**config.mk**
```make
export PLATFORM = asap7
export DESIGN_NAME = pp_dot_accumulator
export DESIGN_NICKNAME = d
export VERILOG_FILES = /design/src/rtl/pp_dot_accumulator.sv
export SDC_FILE = /design/constraint.sdc
export NUM_CORES = 1
export LEC_CHECK = 0
export BUFFER_PORTS_ARGS = -buffer_cell BUFx4_ASAP7_75t_R
export CAP_MARGIN = 20
export CORE_MARGIN = 0.5
export CORE_UTILIZATION = 50
export CORNER = BC
export CTS_BUF_LIST = BUFx4_ASAP7_75t_R BUFx8_ASAP7_75t_R
export DETAILED_ROUTE_END_ITERATION = 7
export PLACE_DENSITY = 0.77
export SLEW_MARGIN = 20
export SYNTH_ARGS = -nofsm -noshare
export SYNTH_HDL_FRONTEND = slang
export SYNTH_SLANG_ARGS = --single-unit
```
**constraint.sdc**
```tcl
# times in ps, capacitances in fF
create_clock -name clk_i -period 743 [get_ports clk_i]
set_input_delay 0 -clock clk_i [delete_from_list [all_inputs] [get_ports clk_i]]
set_output_delay 0 -clock clk_i [all_outputs]
set_load 2 [all_outputs]
```
**src/rtl/pp_dot_accumulator.sv**
```systemverilog
// Sequential dot-product accumulator: reduces per-multiplier partial products,
// subtracts a per-beat correction and accumulates LEN beats into one signed result.
module pp_dot_accumulator #(
  parameter int unsigned NUM_MUL    = 4,
  parameter int unsigned PP_PER_MUL = 3,
  parameter int unsigned PP_SIZE    = 18,
  parameter int unsigned ACC_SIZE   = 32,
  parameter int unsigned LEN_W      = 8,
  localparam int unsigned NUM_PP    = NUM_MUL * PP_PER_MUL
) (
  input  logic                clk_i,
  input  logic                rst_ni,
  input  logic                start_i,
  input  logic [LEN_W-1:0]    len_i,
  output logic                busy_o,
  input  logic [PP_SIZE-1:0]  pp_i [NUM_PP],
  input  logic [ACC_SIZE-1:0] corr_i,
  input  logic                in_valid_i,
  output logic                in_ready_o,
  output logic [ACC_SIZE-1:0] res_o,
  output logic                ovf_o,
  output logic                out_valid_o,
  input  logic                out_ready_i
);

  localparam logic [1:0] IDLE = 2'd0;
  localparam logic [1:0] ACC  = 2'd1;
  localparam logic [1:0] DONE = 2'd2;

  localparam int unsigned EXT_W = ACC_SIZE - PP_SIZE;

  logic [1:0]          state_q, state_d;
  logic [LEN_W-1:0]    cnt_q, cnt_d;
  logic                pv_q, pv_d;
  logic [ACC_SIZE-1:0] beat_q, beat_d;
  logic [ACC_SIZE-1:0] acc_q, acc_d;
  logic                ovf_q, ovf_d;
  logic                busy_d, in_ready_d, out_valid_d, ovf_out_d;
  logic [ACC_SIZE-1:0] res_d;

  logic [PP_SIZE-1:0]  prod_c [NUM_MUL];
  logic [ACC_SIZE-1:0] beat_c;
  logic [ACC_SIZE-1:0] sum_c;
  logic                add_ovf_c;
  logic                accept_c;

  // Per-multiplier reduction wraps in PP_SIZE, then sign-extends into the beat sum.
  always_comb begin
    beat_c = '0;
    for (int m = 0; m < NUM_MUL; m++) begin
      prod_c[m] = '0;
      for (int k = 0; k < PP_PER_MUL; k++) begin
        prod_c[m] = prod_c[m] + pp_i[m*PP_PER_MUL + k];
      end
      beat_c = beat_c + {{EXT_W{prod_c[m][PP_SIZE-1]}}, prod_c[m]};
    end
    beat_c = beat_c - corr_i;
  end

  assign accept_c  = in_valid_i && in_ready_o;
  assign sum_c     = acc_q + beat_q;
  assign add_ovf_c = (acc_q[ACC_SIZE-1] == beat_q[ACC_SIZE-1]) &&
                     (sum_c[ACC_SIZE-1] != acc_q[ACC_SIZE-1]);

  // Next-state and next-output logic; the pipeline always drains on its own.
  always_comb begin
    state_d     = state_q;
    cnt_d       = cnt_q;
    pv_d        = accept_c;
    beat_d      = accept_c ? beat_c : beat_q;
    acc_d       = pv_q ? sum_c : acc_q;
    ovf_d       = ovf_q | (pv_q & add_ovf_c);
    res_d       = res_o;
    ovf_out_d   = ovf_o;
    out_valid_d = out_valid_o;
    in_ready_d  = 1'b0;

    case (state_q)
      IDLE: begin
        if (start_i) begin
          acc_d     = '0;
          ovf_d     = 1'b0;
          pv_d      = 1'b0;
          ovf_out_d = 1'b0;
          if (len_i != '0) begin
            cnt_d      = len_i;
            in_ready_d = 1'b1;
            state_d    = ACC;
          end else begin
            res_d       = '0;
            out_valid_d = 1'b1;
            state_d     = DONE;
          end
        end
      end
      ACC: begin
        if (accept_c) begin
          cnt_d = cnt_q - LEN_W'(1);
        end
        in_ready_d = (cnt_d != '0);
        // cnt reaching zero means the last beat is in stage 1 and lands in acc this edge.
        if (cnt_q == '0) begin
          in_ready_d  = 1'b0;
          res_d       = acc_d;
          ovf_out_d   = ovf_d;
          out_valid_d = 1'b1;
          state_d     = DONE;
        end
      end
      DONE: begin
        if (out_ready_i) begin
          out_valid_d = 1'b0;
          state_d     = IDLE;
        end
      end
      default: begin
        out_valid_d = 1'b0;
        state_d     = IDLE;
      end
    endcase

    busy_d = (state_d != IDLE);
  end

  always_ff @(posedge clk_i or negedge rst_ni) begin
    if (!rst_ni) begin
      state_q     <= IDLE;
      cnt_q       <= '0;
      pv_q        <= 1'b0;
      beat_q      <= '0;
      acc_q       <= '0;
      ovf_q       <= 1'b0;
      busy_o      <= 1'b0;
      in_ready_o  <= 1'b0;
      out_valid_o <= 1'b0;
      res_o       <= '0;
      ovf_o       <= 1'b0;
    end else begin
      state_q     <= state_d;
      cnt_q       <= cnt_d;
      pv_q        <= pv_d;
      beat_q      <= beat_d;
      acc_q       <= acc_d;
      ovf_q       <= ovf_d;
      busy_o      <= busy_d;
      in_ready_o  <= in_ready_d;
      out_valid_o <= out_valid_d;
      res_o       <= res_d;
      ovf_o       <= ovf_out_d;
    end
  end

endmodule

```
**asap7_excerpts/config.mk**
```make
# From asap7/config.mk (excerpt)
# The design's config.mk overrides what is set with ?=.
export DONT_USE_CELLS          = *x1p*_ASAP7* *xp*_ASAP7*
export DONT_USE_CELLS          += SDF* ICG*
export IO_PLACER_H             ?= M4
export IO_PLACER_V             ?= M5
export MIN_ROUTING_LAYER       ?= M2
export MIN_CLK_ROUTING_LAYER   ?= M4
export MAX_ROUTING_LAYER       ?= M7
```
**asap7_excerpts/tech.lef**
```lef
# From asap7/lef/asap7_tech_1x_201209.lef (excerpt)
LAYER M1
  TYPE ROUTING ;
  DIRECTION VERTICAL ;
  PITCH 0.036 ;
  WIDTH 0.018 ;
END M1
LAYER M2
  TYPE ROUTING ;
  DIRECTION HORIZONTAL ;
  WIDTH 0.018 ;
  PITCH 0.045 0.036 ;
END M2
LAYER M3
  TYPE ROUTING ;
  DIRECTION VERTICAL ;
  PITCH 0.036 ;
  WIDTH 0.018 ;
END M3
LAYER M4
  TYPE ROUTING ;
  DIRECTION HORIZONTAL ;
  PITCH 0.048 ;
  WIDTH 0.024 ;
END M4
LAYER M5
  TYPE ROUTING ;
  DIRECTION VERTICAL ;
  PITCH 0.048 ;
  WIDTH 0.024 ;
END M5
LAYER M6
  TYPE ROUTING ;
  DIRECTION HORIZONTAL ;
  PITCH 0.064 ;
  WIDTH 0.032 ;
END M6
LAYER M7
  TYPE ROUTING ;
  DIRECTION VERTICAL ;
  PITCH 0.064 ;
  WIDTH 0.032 ;
  TYPE ROUTING ;
  DIRECTION VERTICAL ;
END M7
# From asap7/lef/asap7sc7p5t_28_R_1x_220121a.lef (excerpt)
SITE asap7sc7p5t
  CLASS CORE ;
  SIZE 0.054 BY 0.270 ;
END asap7sc7p5t
```
**asap7_excerpts/setRC.tcl**
```tcl
# From asap7/setRC.tcl (excerpt)
# Resistance in kohm and capacitance in fF, per um of wire. Final timing uses extracted values instead.
set_layer_rc -layer M2 -resistance 4.62311E-02 -capacitance 1.84542E-01
set_layer_rc -layer M3 -resistance 3.63251E-02 -capacitance 1.53955E-01
set_layer_rc -layer M4 -resistance 2.03083E-02 -capacitance 1.89434E-01
set_layer_rc -layer M5 -resistance 1.93005E-02 -capacitance 1.71593E-01
set_layer_rc -layer M6 -resistance 1.18619E-02 -capacitance 1.76146E-01
set_layer_rc -layer M7 -resistance 1.25311E-02 -capacitance 1.47030E-01
set_wire_rc -signal -resistance 3.23151E-02 -capacitance 1.73323E-01
set_wire_rc -clock -resistance 5.13971E-02 -capacitance 1.44549E-01
```
**asap7_excerpts/cells.lib**
```liberty
/* Parts of the Liberty data used for synthesis and timing (excerpt, values as in the source). It
   holds, for a selection of cell families, the type with the most total area after synthesis of the
   first run. It also covers part of the worst setup path after layout of the first run. Some of
   that path's arcs have their delay table, with only the index points near the path's slews and
   loads. Where several tables fit an arc's edges, the slowest sets its delay; tables that set no
   delay on this path are left out. The other tables are samples, cut to their first index points.
   Units and nominal conditions, the same in each file, are given once. Everything else is left out.
   */
/* asap7/lib/NLDM/asap7sc7p5t_AO_RVT_FF_nldm_211120.lib.gz */
library (asap7sc7p5t_AO_RVT_FF_nldm_211120) {
  delay_model : table_lookup;
  capacitive_load_unit (1,ff);
  leakage_power_unit : "1pW";
  time_unit : "1ps";
  voltage_unit : "1V";
  nom_temperature : 0;
  nom_voltage : 0.77;
  operating_conditions (PVT_0P77V_0C) {
    process : 1;
    temperature : 0;
    voltage : 0.77;
  }
  lu_table_template (delay_template_7x7_x1) {
    variable_1 : input_net_transition;
    variable_2 : total_output_net_capacitance;
  }
  cell (AOI21x1_ASAP7_75t_R) {
    area : 0.11664;
    pin (Y) {
      direction : output;
      function : "(!A1 * !B) + (!A2 * !B)";
      timing () {
        related_pin : "A2";
        timing_sense : negative_unate;
        timing_type : combinational;
        cell_fall (delay_template_7x7_x1) {
          index_1 ("5, 10, 20");
          index_2 ("0.72, 1.44, 2.88");
          values ( \
            "6.04325, 7.53782, 10.4532", \
            "6.92913, 8.51255, 11.4528", \
            "8.257, 10.0469, 13.3079" \
          );
        }
      }
    }
    pin (A1) {
      direction : input;
      capacitance : 1.23979;
    }
    pin (A2) {
      direction : input;
      capacitance : 1.08977;
    }
    pin (B) {
      direction : input;
      capacitance : 1.24162;
    }
  }
}
/* asap7/lib/NLDM/asap7sc7p5t_INVBUF_RVT_FF_nldm_220122.lib.gz */
library (asap7sc7p5t_INVBUF_RVT_FF_nldm_211120) {
  lu_table_template (delay_template_7x7_x1) {
    variable_1 : input_net_transition;
    variable_2 : total_output_net_capacitance;
  }
  cell (BUFx3_ASAP7_75t_R) {
    area : 0.08748;
    pin (Y) {
      direction : output;
      function : "A";
      timing () {
        related_pin : "A";
        timing_sense : positive_unate;
        timing_type : combinational;
        cell_rise (delay_template_7x7_x1) {
          index_1 ("20, 40");
          index_2 ("2.88, 5.76");
          values ( \
            "17.495, 20.3944", \
            "21.1285, 24.0605" \
          );
        }
      }
    }
    pin (A) {
      direction : input;
      capacitance : 0.693513;
    }
  }
}
/* asap7/lib/NLDM/asap7sc7p5t_OA_RVT_FF_nldm_211120.lib.gz */
library (asap7sc7p5t_OA_RVT_FF_nldm_211120) {
  lu_table_template (delay_template_7x7_x1) {
    variable_1 : input_net_transition;
    variable_2 : total_output_net_capacitance;
  }
  cell (OA211x2_ASAP7_75t_R) {
    area : 0.11664;
    pin (Y) {
      direction : output;
      function : "(A1 * B * C) + (A2 * B * C)";
      timing () {
        related_pin : "A2";
        timing_sense : positive_unate;
        timing_type : combinational;
        cell_fall (delay_template_7x7_x1) {
          index_1 ("5, 10, 20");
          index_2 ("1.44, 2.88, 5.76");
          values ( \
            "22.2619, 25.0591, 29.6048", \
            "23.5575, 26.3436, 30.8953", \
            "26.6167, 29.4031, 33.9049" \
          );
        }
      }
    }
    pin (A1) {
      direction : input;
      capacitance : 0.541166;
    }
    pin (A2) {
      direction : input;
      capacitance : 0.570419;
    }
    pin (B) {
      direction : input;
      capacitance : 0.437017;
    }
    pin (C) {
      direction : input;
      capacitance : 0.447261;
    }
  }
}
/* asap7/lib/NLDM/asap7sc7p5t_SIMPLE_RVT_FF_nldm_211120.lib.gz */
library (asap7sc7p5t_SIMPLE_RVT_FF_nldm_250407) {
  lu_table_template (delay_template_7x7) {
    variable_1 : input_net_transition;
    variable_2 : total_output_net_capacitance;
  }
  power_lut_template (power_template_7x7) {
    variable_1 : input_transition_time;
    variable_2 : total_output_net_capacitance;
  }
  cell (AND4x1_ASAP7_75t_R) {
    area : 0.10206;
    pin (Y) {
      direction : output;
      function : "(A * B * C * D)";
      timing () {
        related_pin : "A";
        timing_sense : positive_unate;
        timing_type : combinational;
        cell_rise (delay_template_7x7) {
          index_1 ("10, 20, 40");
          index_2 ("0.72, 1.44");
          values ( \
            "20.1919, 23.0759", \
            "22.7831, 25.654", \
            "26.5672, 29.4923" \
          );
        }
      }
    }
    pin (A) {
      direction : input;
      capacitance : 0.65759;
    }
    pin (B) {
      direction : input;
      capacitance : 0.613859;
    }
    pin (C) {
      direction : input;
      capacitance : 0.612111;
    }
    pin (D) {
      direction : input;
      capacitance : 0.630056;
    }
  }
  cell (FAx1_ASAP7_75t_R) {
    area : 0.20412;
    cell_leakage_power : 145.43;
    leakage_power () {
      value : 145.43;
    }
    pin (CON) {
      direction : output;
      function : "(!A * !B) + (!A * !CI) + (!B * !CI)";
    }
    pin (SN) {
      direction : output;
      function : "(A * B * !CI) + (A * !B * CI) + (!A * B * CI) + (!A * !B * !CI)";
    }
    pin (A) {
      direction : input;
      capacitance : 2.04328;
    }
    pin (B) {
      direction : input;
      capacitance : 2.24198;
    }
    pin (CI) {
      direction : input;
      capacitance : 1.65129;
    }
  }
  cell (MAJx2_ASAP7_75t_R) {
    area : 0.13122;
    pin (Y) {
      direction : output;
      function : "(A * B) + (A * C) + (B * C)";
      timing () {
        related_pin : "C";
        timing_sense : positive_unate;
        timing_type : combinational;
        when : "(!A * B)";
        cell_fall (delay_template_7x7) {
          index_1 ("10, 20");
          index_2 ("1.44, 2.88, 5.76");
          values ( \
            "20.8327, 23.3755, 27.5774", \
            "23.2751, 25.8125, 30.0167" \
          );
        }
      }
    }
    pin (A) {
      direction : input;
      capacitance : 0.660089;
    }
    pin (B) {
      direction : input;
      capacitance : 1.2507;
    }
    pin (C) {
      direction : input;
      capacitance : 1.07706;
    }
  }
  cell (OR4x1_ASAP7_75t_R) {
    area : 0.10206;
    pin (Y) {
      direction : output;
      function : "(A) + (B) + (C) + (D)";
      timing () {
        related_pin : "D";
        timing_sense : positive_unate;
        timing_type : combinational;
        cell_fall (delay_template_7x7) {
          index_1 ("5, 10");
          index_2 ("1.44, 2.88, 5.76");
          values ( \
            "28.3551, 33.0621, 40.9857", \
            "29.148, 33.85, 41.7729" \
          );
        }
      }
    }
    pin (A) {
      direction : input;
      capacitance : 0.65693;
    }
    pin (B) {
      direction : input;
      capacitance : 0.613645;
    }
    pin (C) {
      direction : input;
      capacitance : 0.612334;
    }
    pin (D) {
      direction : input;
      capacitance : 0.630443;
    }
  }
  cell (XNOR2x1_ASAP7_75t_R) {
    area : 0.17496;
    pin (Y) {
      direction : output;
      function : "(A * B) + (!A * !B)";
      timing () {
        related_pin : "B";
        timing_sense : positive_unate;
        timing_type : combinational;
        when : "A";
        cell_rise (delay_template_7x7) {
          index_1 ("5, 10");
          index_2 ("0.72, 1.44");
          values ( \
            "14.3222, 15.7682", \
            "15.2475, 16.6891" \
          );
        }
      }
    }
    pin (A) {
      direction : input;
      capacitance : 1.68122;
    }
    pin (B) {
      direction : input;
      capacitance : 1.69924;
    }
  }
  cell (XNOR2x2_ASAP7_75t_R) {
    area : 0.16038;
    cell_leakage_power : 154.365;
    leakage_power () {
      value : 154.365;
    }
    pin (Y) {
      direction : output;
      function : "(A * B) + (!A * !B)";
      internal_power () {
        related_pin : "B";
        rise_power (power_template_7x7) {
          index_1 ("5, 10, 20");
          index_2 ("1.44, 2.88");
          values ( \
            "1.28126, 1.30148", \
            "1.26902, 1.28803", \
            "1.2616, 1.28099" \
          );
        }
      }
    }
    pin (A) {
      direction : input;
      capacitance : 1.08224;
    }
    pin (B) {
      direction : input;
      capacitance : 1.01434;
    }
  }
}
/* asap7/lib/NLDM/asap7sc7p5t_SEQ_RVT_FF_nldm_220123.lib */
library (asap7sc7p5t_SEQ_RVT_FF_nldm_220123) {
  power_lut_template (passive_power_template_7x1) {
    variable_1 : input_transition_time;
  }
  cell (DFFASRHQNx1_ASAP7_75t_R) {
    area : 0.37908;
    leakage_power () {
      value : 190.671;
    }
    pin (QN) {
      direction : output;
      function : "IQN";
    }
    pin (CLK) {
      direction : input;
      capacitance : 0.503152;
      internal_power () {
        when : "(!D * !RESETN * !SETN * !QN)";
        rise_power (passive_power_template_7x1) {
          index_1 ("5, 10, 20");
          values ( \
            "0.3345, 0.32966, 0.324972" \
          );
        }
      }
    }
    pin (D) {
      direction : input;
      capacitance : 0.623429;
    }
    pin (RESETN) {
      direction : input;
      capacitance : 0.802909;
    }
    pin (SETN) {
      direction : input;
      capacitance : 1.16446;
    }
    ff (IQN,IQNN) {
      clear : "!SETN";
      clocked_on : "CLK";
      next_state : "!D";
      preset : "!RESETN";
    }
  }
}
```
The excerpt's cells in the synthesized netlist of the first run
Instances and area: DFFASRHQNx1 (number 112, area of all instances 42.457 um^2); XNOR2x2 (number 162, area of all instances 25.982 um^2); FAx1 (number 116, area of all instances 23.678 um^2); MAJx2 (number 98, area of all instances 12.860 um^2); AOI21x1 (number 28, area of all instances 3.266 um^2); OA211x2 (number 27, area of all instances 3.149 um^2); AND4x1 (number 17, area of all instances 1.735 um^2); OR4x1 (number 13, area of all instances 1.327 um^2); XNOR2x1 (number 4, area of all instances 0.700 um^2); BUFx3 (number 5, area of all instances 0.437 um^2); other types (43) (number 1031, area of all instances 101.083 um^2); all cells (number 1613, area of all instances 216.673 um^2).

Cell delays on the worst setup path of the routed design of the first run
Extracted parasitics: loads include the wires, and delays are computed at the effective capacitance, not at the whole load.

Kind: input -> register. Input arrival: 0.0 ps.

Arcs: BUFx6f (arc A -> Y, edges fall -> fall, input wire delay 0.1 ps, input transition 0.3 ps, output load 2.76 fF, cell delay 9.9 ps, arrival at the output 10.0 ps); INVx4 (arc A -> Y, edges fall -> rise, input wire delay 0.3 ps, input transition 5.8 ps, output load 2.30 fF, cell delay 4.7 ps, arrival at the output 15.0 ps); FAx1 (arc B -> CON, edges rise -> fall, input wire delay 0.1 ps, input transition 5.4 ps, output load 3.64 fF, cell delay 24.1 ps, arrival at the output 39.2 ps); FAx1 (arc CON -> SN, edges fall -> rise, input wire delay 0.0 ps, input transition 42.8 ps, output load 0.81 fF, cell delay 17.6 ps, arrival at the output 56.8 ps); BUFx3 (arc A -> Y, edges rise -> rise, input wire delay 0.1 ps, input transition 26.0 ps, output load 3.43 fF, cell delay 19.1 ps, arrival at the output 76.0 ps); AOI21x1 (arc A2 -> Y, edges rise -> fall, input wire delay 0.1 ps, input transition 10.6 ps, output load 0.80 fF, cell delay 7.2 ps, arrival at the output 83.3 ps); AO221x1 (arc C -> Y, edges fall -> fall, input wire delay 0.1 ps, input transition 16.5 ps, output load 1.35 fF, cell delay 25.8 ps, arrival at the output 109.2 ps); OA211x2 (arc C -> Y, edges fall -> fall, input wire delay 0.2 ps, input transition 12.4 ps, output load 0.79 fF, cell delay 28.1 ps, arrival at the output 137.5 ps); OA22x2 (arc B1 -> Y, edges fall -> fall, input wire delay 0.1 ps, input transition 9.5 ps, output load 1.99 fF, cell delay 20.8 ps, arrival at the output 158.3 ps); MAJx2 (arc C -> Y, edges fall -> fall, input wire delay 0.2 ps, input transition 10.2 ps, output load 1.59 fF, cell delay 21.1 ps, arrival at the output 179.6 ps); MAJx2 (arc C -> Y, edges fall -> fall, input wire delay 0.3 ps, input transition 10.3 ps, output load 1.96 fF, cell delay 21.8 ps, arrival at the output 201.6 ps); MAJx2 (arc C -> Y, edges fall -> fall, input wire delay 0.2 ps, input transition 11.4 ps, output load 1.29 fF, cell delay 20.9 ps, arrival at the output 222.7 ps); [... 13 more ...]; BUFx3 (arc A -> Y, edges fall -> fall, input wire delay 0.2 ps, input transition 14.6 ps, output load 1.48 fF, cell delay 15.2 ps, arrival at the output 561.2 ps); AO21x1 (arc A1 -> Y, edges fall -> fall, input wire delay 0.1 ps, input transition 6.0 ps, output load 2.09 fF, cell delay 18.4 ps, arrival at the output 579.7 ps); AO211x2 (arc C -> Y, edges fall -> fall, input wire delay 0.1 ps, input transition 14.0 ps, output load 2.84 fF, cell delay 20.8 ps, arrival at the output 600.6 ps); OA211x2 (arc C -> Y, edges fall -> fall, input wire delay 0.3 ps, input transition 11.5 ps, output load 0.92 fF, cell delay 28.1 ps, arrival at the output 629.0 ps); OA211x2 (arc A2 -> Y, edges fall -> fall, input wire delay 0.1 ps, input transition 9.8 ps, output load 0.77 fF, cell delay 22.2 ps, arrival at the output 651.3 ps); OR4x1 (arc D -> Y, edges fall -> fall, input wire delay 0.1 ps, input transition 9.5 ps, output load 2.86 fF, cell delay 33.4 ps, arrival at the output 684.8 ps); AOI221x1 (arc B1 -> Y, edges fall -> rise, input wire delay 0.5 ps, input transition 21.3 ps, output load 2.58 fF, cell delay 20.4 ps, arrival at the output 705.6 ps); OA31x2 (arc A2 -> Y, edges rise -> rise, input wire delay 0.3 ps, input transition 31.1 ps, output load 2.85 fF, cell delay 29.0 ps, arrival at the output 734.9 ps); AND4x1 (arc A -> Y, edges rise -> rise, input wire delay 0.3 ps, input transition 14.0 ps, output load 0.95 fF, cell delay 22.1 ps, arrival at the output 757.3 ps); AO21x2 (arc B -> Y, edges rise -> rise, input wire delay 0.1 ps, input transition 12.1 ps, output load 1.80 fF, cell delay 14.5 ps, arrival at the output 771.9 ps); XNOR2x1 (arc B -> Y, edges rise -> rise, input wire delay 0.1 ps, input transition 9.6 ps, output load 0.86 fF, cell delay 15.4 ps, arrival at the output 787.4 ps); OA21x2 (arc A2 -> Y, edges rise -> rise, input wire delay 0.1 ps, input transition 11.5 ps, output load 0.66 fF, cell delay 15.6 ps, arrival at the output 803.2 ps).

Arrival: 803.2 ps. Data required time: 780.8 ps. Slack: -22.4 ps.

==> results of run 1 <==
[area by class of cell]
cell class / instances / area (sq um)
timing repair buffer: 504 / 47.73
inverter: 202 / 9.025
sequential: 112 / 42.46
clock buffer: 10 / 1.094
tie: 112 / 4.899
clock inverter: 6 / 1.575
fill: 2172 / 152.5
multi-input combinational: 1253 / 161.8
tap: 152 / 4.432
[worst max-delay path, delay by kind of cell]
family | cells | cell delay, ps
AND/OR/NAND/NOR | 2 | 56
XOR/XNOR | 2 | 39
adder cells (fa/ha/maj) | 13 | 348
AO/OA/AOI/OAI | 14 | 307
buffers and inverters | 4 | 49
[final timing paths]
| check | startpoint | end | slack (ps) | depth (start not counted) |
|---|---|---|---|---|
| worst min register to register | res_o[1]$_DFFE_PN0P_ | res_o[1]$_DFFE_PN0P_ | 39 | 1 |
| worst max-delay path | pp_i[109] | beat_q[28]$_DFFE_PN0P_ | -22 | 35 |
| max in group asynchronous | rst_ni | acc_q[6]$_DFF_PN0_ | 654 | 6 |
| min in group asynchronous | rst_ni | cnt_q[1]$_DFFE_PN0P_ | 8 | 5 |
| worst min-delay path | corr_i[19] | beat_q[20]$_DFFE_PN0P_ | 2 | 4 |
| worst max register to register | beat_q[0]$_DFFE_PN0P_ | res_o[29]$_DFFE_PN0P_ | 253 | 19 |
[registers in the layout, summed over array words and instances, names as in the netlist]
name         count
state_q          2
pv_q             1
ovf_o            1
out_valid_o      1
res_o           32
beat_q          32
ovf_q            1
cnt_q            8
busy_o           1
in_ready_o       1
acc_q           32
[repair_timing]
item,CTS,global route
endpoints found under the setup margin,13,13
hold buffers,69,2
setup buffers,7,5
hold endpoints to repair,101,2
resized for setup,5,3
pin swaps,20,21
[Yosys cell counts (3+ instances only)]
master / instances
OA31x2: 10
AO21x1: 70
OAI22x1: 11
AO22x1: 8
OA222x2: 9
OA221x2: 4
BUFx3: 5
AND3x1: 43
AOI211x1: 7
FAx1: 116
OA21x2: 73
OR5x1: 7
AO21x2: 3
OAI21x1: 21
BUFx2: 37
OR4x1: 13
XNOR2x1: 4
NOR3x1: 8
AOI21x1: 28
INVx1: 202
OR3x1: 43
AND4x1: 17
AND2x2: 89
OR2x2: 56
DFFASRHQNx1: 112
OA22x2: 7
AO32x1: 28
MAJx2: 98
XOR2x2: 104
AO211x2: 6
AOI22x1: 12
NOR2x1: 40
AND5x1: 5
AO31x2: 3
AO221x1: 19
NAND3x1: 6
OA211x2: 27
XNOR2x2: 162
NAND2x1: 83
[routing by layer]
layer	vias up	share of wire, %	routed length (microns)
M6	0	0	0
M1	6294	-	-
M3	834	53	2314
M4	137	8.9	387
M2	9054	35	1528
M7	-	0	0
M5	0	2.2	96
[placed cells by master, fill, tap and decap left out, types with 9 or more instances in the layout]
master and instances:
FAx1 116, OA211x2 27, OA21x2 73, XNOR2x2 162, BUFx3 135, NOR2x1 40
AND4x1 17, OR2x2 56, OAI21x1 21, OA31x2 10, BUFx4 302, OA222x2 9
TIEHIx1 112, AND2x2 88, AO21x1 69, AOI22x1 12, OR3x1 43, DFFASRHQNx1 112
MAJx2 98, NAND2x1 83, BUFx2 71, XOR2x2 104, AO221x1 19, AND3x1 43
OR4x1 13, AO32x1 28, OAI22x1 11, AOI21x1 28, INVx1 199
[logic make-up (layout without fill, tap and decap cells)]
family	count (synthesis)	after routing
DFF	112	112
other	1	112
xor gates and xnor gates	270	270
adders and majority gates	214	214
and+or+nand+nor	418	418
buffers and inverters	247	722
AOI/OAI and AO/OA	351	351
[metrics by stage]
stage	std cells	utilization (%)	TNS, ps	setup WS [ps]
2_1_floorplan	1724	-	-662.6	-66.35
3_3_place_gp	2252	62.00	-794.9	-67.78
3_5_place_dp	2252	62.00	-971.6	-81.37
4_1_cts	2344	64.00	-216.0	-24.95
5_1_grt	2351	64.17	-337.0	-34.86
6_report	2351	64.17	-164.5	-22.38
==> results.cfg, run 1 <==
[global_route]
m4_usage_pct = 2.276
grt_max_degree = 86
grt-busiest-layer = M2
grt_pass1_wl_microns = 7245
overflow = 0
grt_pass1_vias = 16040
global_route.usage.m2_pct = 24.91
track_usage_pct = 11.13
use_m3_pct = 24.74

[synthesis]
synth_top_cell_area_share_pct = 19.59
synth-seq-area-share_pct = 19.59
synth_comb_area_leader = XOR/XNOR gates
synth_xor_area_share_pct = 20.01
ys_top_cells_by_area = DFFASRHQNx1, XNOR2x2, FAx1
synth_area_per_cell_sq_um = 0.1343
yosys_warnings = 1
yosysTopAreaCell = DFFASRHQNx1
synth_top_flop_cell = DFFASRHQNx1
syn_area_sq_um = 216.7
synthAdderAreaFrac_pct = 16.86
synth_compound_area_share_pct = 19.90
synthSimpleGateAreaFrac_pct = 17.87
async_flop_share_pct = 100.0
netlist_instances = 1613
ys_ff_latch = 112
ys_types = 53

[clock_tree]
cts_tree = built
cts_buffers = 9
clock_path_buffers = 2
insertion_delay_ps = 54
clock-sinks = 112
clk_pin_slew_worst_paths_ps = 24
root_buffer = BUFx4
htreeDepth = 3

[setup_path]
slowest_delay_ps = 53
path_common_cell = MAJx2
cp_slowest_cell = FAx1
cp_max_fo = 4
cp.required_ps = 781
cp.arrival_ps = 803
end_kind = flop
critPathKind = input port to flop
worstSetupStartpointType = input port

[hold_path]
min_path_type = input port to flop

[sta]
fin_skew_ps = 5.514
period_needed_ps = 765.4
slew_headroom_pct = 31.55
setup_viol = 13
fmax_mhz = 1307
timing.final.crit_share_pct = 103.0
post-route-worst-setup-slack_ps = -22.38
tightest_slew_ps = 219.0
finalHoldViolCount = 0
rsz0062_at_grt = yes
hold_ws_ps = 2.019
drv_slew = 0

[place]
post-dp-hpwl_microns = 3736
port_buffers = 296
dpl_cell_area_sq_um = 263.8
place_congestion = 0.5743

[finish]
syn2layout_area_growth_pct = 26.01
layout-drive-gt1-share_pct = 53.93
final_nets = 2571
final_cell_area_sq_um = 273.0
num_antenna_cells = 0

[die]
die_x_microns = 21.82
num_rows = 76
coreArea_sq_um = 425.5
dieArea_sq_um = 475.9
io_pins = 297
fp.dieH_microns = 21.82
initial_core_util_pct = 50.92

[detailed_routing]
ant_nets = 0
firstDrtPassIters = 4
drc = 0
wl_per_cell_microns = 1.840
via_count = 16320
viasPerCell = 6.941
drtIter0Drc = 325
wirelength_microns = 4326

[outcome]
failed_checks = setup timing
status = complete, but fails checks

[flow_run]
drv_cap = 0
Power of run 1 is not shown: default switching activity piles up to over one toggle a cycle in this logic, so the estimate is an artifact.
==> run 2: changes to the inputs <==
==> constraint.sdc (replaced) <==
# times in ps, capacitances in fF
create_clock -name clk_i -period 660 [get_ports clk_i]
set_input_delay 0 -clock clk_i [delete_from_list [all_inputs] [get_ports clk_i]]
set_output_delay 0 -clock clk_i [all_outputs]
set_load 2 [all_outputs]
==> run 2 against run 1 <==
  * The flow still finishes with violations (setup timing)
  * Count of clock-buffer cells in the layout stayed put
  * Register-to-register slack worse by 81 ps
  * Cell count is 5.1% higher
  * Non-clock buffer count is 119 higher
  * Global-route usage is 0.24 points higher
  * Core utilization is 2.6 points higher
  * Hold slack worse by 0.10 ps
  * Setup slack worse by 67 ps
  * Via count is 3.3% higher
  * Routed wire length is 2.2% higher
  * Sequential share of layout area is 0.60 points lower
  * Critical path type unchanged
==> results.cfg, run 2 (synthesized netlist as in run 1, its figures left out) <==
[outcome]
status = complete, but fails checks
failed_checks = setup timing

[setup_path]
slowest_delay_ps = 46
rr_startpoint = beat_q[0]$_DFFE_PN0P_
cp.arrival_ps = 787
cp_slowest_cell = FAx1
critPathKind = input port to flop
rrSetupSlack_ps = 172
end_kind = flop
path_common_cell = MAJx2
r2r_cells = 19
worstSetupStartpointType = input port
cp.required_ps = 697
cp_max_fo = 5
rr_endpoint = res_o[29]$_DFFE_PN0P_

[detailed_routing]
firstDrtPassIters = 4
drc = 0
drtIter0Drc = 341
wl_per_cell_microns = 1.790
wirelength_microns = 4422
via_count = 16850
ant_nets = 0
viasPerCell = 6.823

[sta]
finalHoldViolCount = 0
fin_skew_ps = 5.058
tightest_slew_ps = 171.2
drv_slew = 0
rsz0062_at_grt = yes
setup_viol = 14
period_needed_ps = 749.6
post-route-worst-setup-slack_ps = -89.62
hold_ws_ps = 1.919
fmax_mhz = 1334
timing.final.crit_share_pct = 113.6
slew_headroom_pct = 46.50

[clock_tree]
clock_path_buffers = 2
insertion_delay_ps = 53
cts_tree = built
clk_pin_slew_worst_paths_ps = 28
root_buffer = BUFx4
cts_buffers = 9
htreeDepth = 3
clock-sinks = 112

[finish]
final_nets = 2690
final_common_cell = BUFx4
layout-drive-gt1-share_pct = 56.30
reg.largest.list = acc_q: 32 flops, beat_q: 32 flops, res_o: 32 flops
stdcell_count = 2470
num_antenna_cells = 0
final_cell_mix = BUFx4, BUFx3, INVx1, XNOR2x2, FAx1
fillers = 2143
syn2layout_area_growth_pct = 31.03

[die]
dieArea_sq_um = 475.9
io_pins = 297
num_rows = 76
fp.dieH_microns = 21.82
coreArea_sq_um = 425.5
initial_core_util_pct = 50.92
die_x_microns = 21.82

[place]
post-dp-hpwl_microns = 3858
dp_cells = 2374
port_buffers = 296
dpl_worst_slack_ps = -160.2
place_congestion = 0.5737

[global_route]
grt_max_degree = 108
overflow = 0
track_usage_pct = 11.37
grt_pass1_wl_microns = 7419
grt_pass1_vias = 16550

[hold_path]
holdPathEnd = cnt_q[2]$_DFFE_PN0P_
min_path_type = input port to flop
holdCritStartpoint = start_i
hold_depth = 5

[flow_run]
drv_cap = 0
## run 2: area by class of cell
class / count / area, sq um / area share (%)
Inverter: 202 / 9.040 / 3.184
Sequential cell: 112 / 42.46 / 14.95
Clock inverter: 6 / 1.327 / 0.4673
Tap cell: 152 / 4.432 / 1.561
Clock buffer: 10 / 1.094 / 0.3852
Timing Repair Buffer: 623 / 58.84 / 20.73
Multi-Input combinational cell: 1253 / 161.8 / 56.99
Tie cell: 112 / 4.899 / 1.726
## run 2: what timing repair did
action | in CTS | in global routing
endpoints found under the hold margin | 122 | 56
resized for setup | 7 | 2
gates cloned | 0 | 0
hold buffers | 66 | 3
setup buffers | 8 | 3
pin swaps | 30 | 19
setup endpoints to repair | 14 | 15
## run 2: through the flow
| step | instance area [sq um] | util, % | TNS, ps |
|---|---|---|---|
| 5_1_grt | 283.9 | 66.72 | -1396 |
| 3_3_place_gp | 274.6 | 64.54 | -1920 |
| 3_5_place_dp | 274.6 | 64.54 | -2170 |
| 2_1_floorplan | 221.7 | - | -1834 |
| 6_report | 283.9 | 66.72 | -1115 |
| 4_1_cts | 282.8 | 66.47 | -1248 |
## run 2: per-layer routing
layer / track usage [%] / vias up / wire [microns]
M1: - / 6530 / -
M2: 25.49 / 9199 / 1540
M3: 25.25 / 988 / 2365
M4: 2.203 / 136 / 400
M5: 2.072 / 0 / 115
M6: 0 / 0 / 0
M7: 0 / - / 0
## run 2: worst max path at each step
stage / from / end / slack [ps]
floorplan: pp_i[127] / beat_q[21]$_DFFE_PN0P_ / -149
global placement: pp_i[127] / beat_q[30]$_DFFE_PN0P_ / -143
detailed placement: pp_i[127] / beat_q[30]$_DFFE_PN0P_ / -160
CTS: pp_i[127] / beat_q[24]$_DFFE_PN0P_ / -99
global route: pp_i[109] / beat_q[24]$_DFFE_PN0P_ / -110
finish: pp_i[109] / beat_q[27]$_DFFE_PN0P_ / -90
## run 2: worst max-delay path, delay by kind of cell
family / cells / cell delay, ps
AO/OA/AOI/OAI: 11 / 229
AND/OR/NAND/NOR: 6 / 119
buffers and inverters: 4 / 46
adder cells (fa/ha/maj): 13 / 340
XOR/XNOR: 2 / 47
Power of run 2 is left out for the same reason.
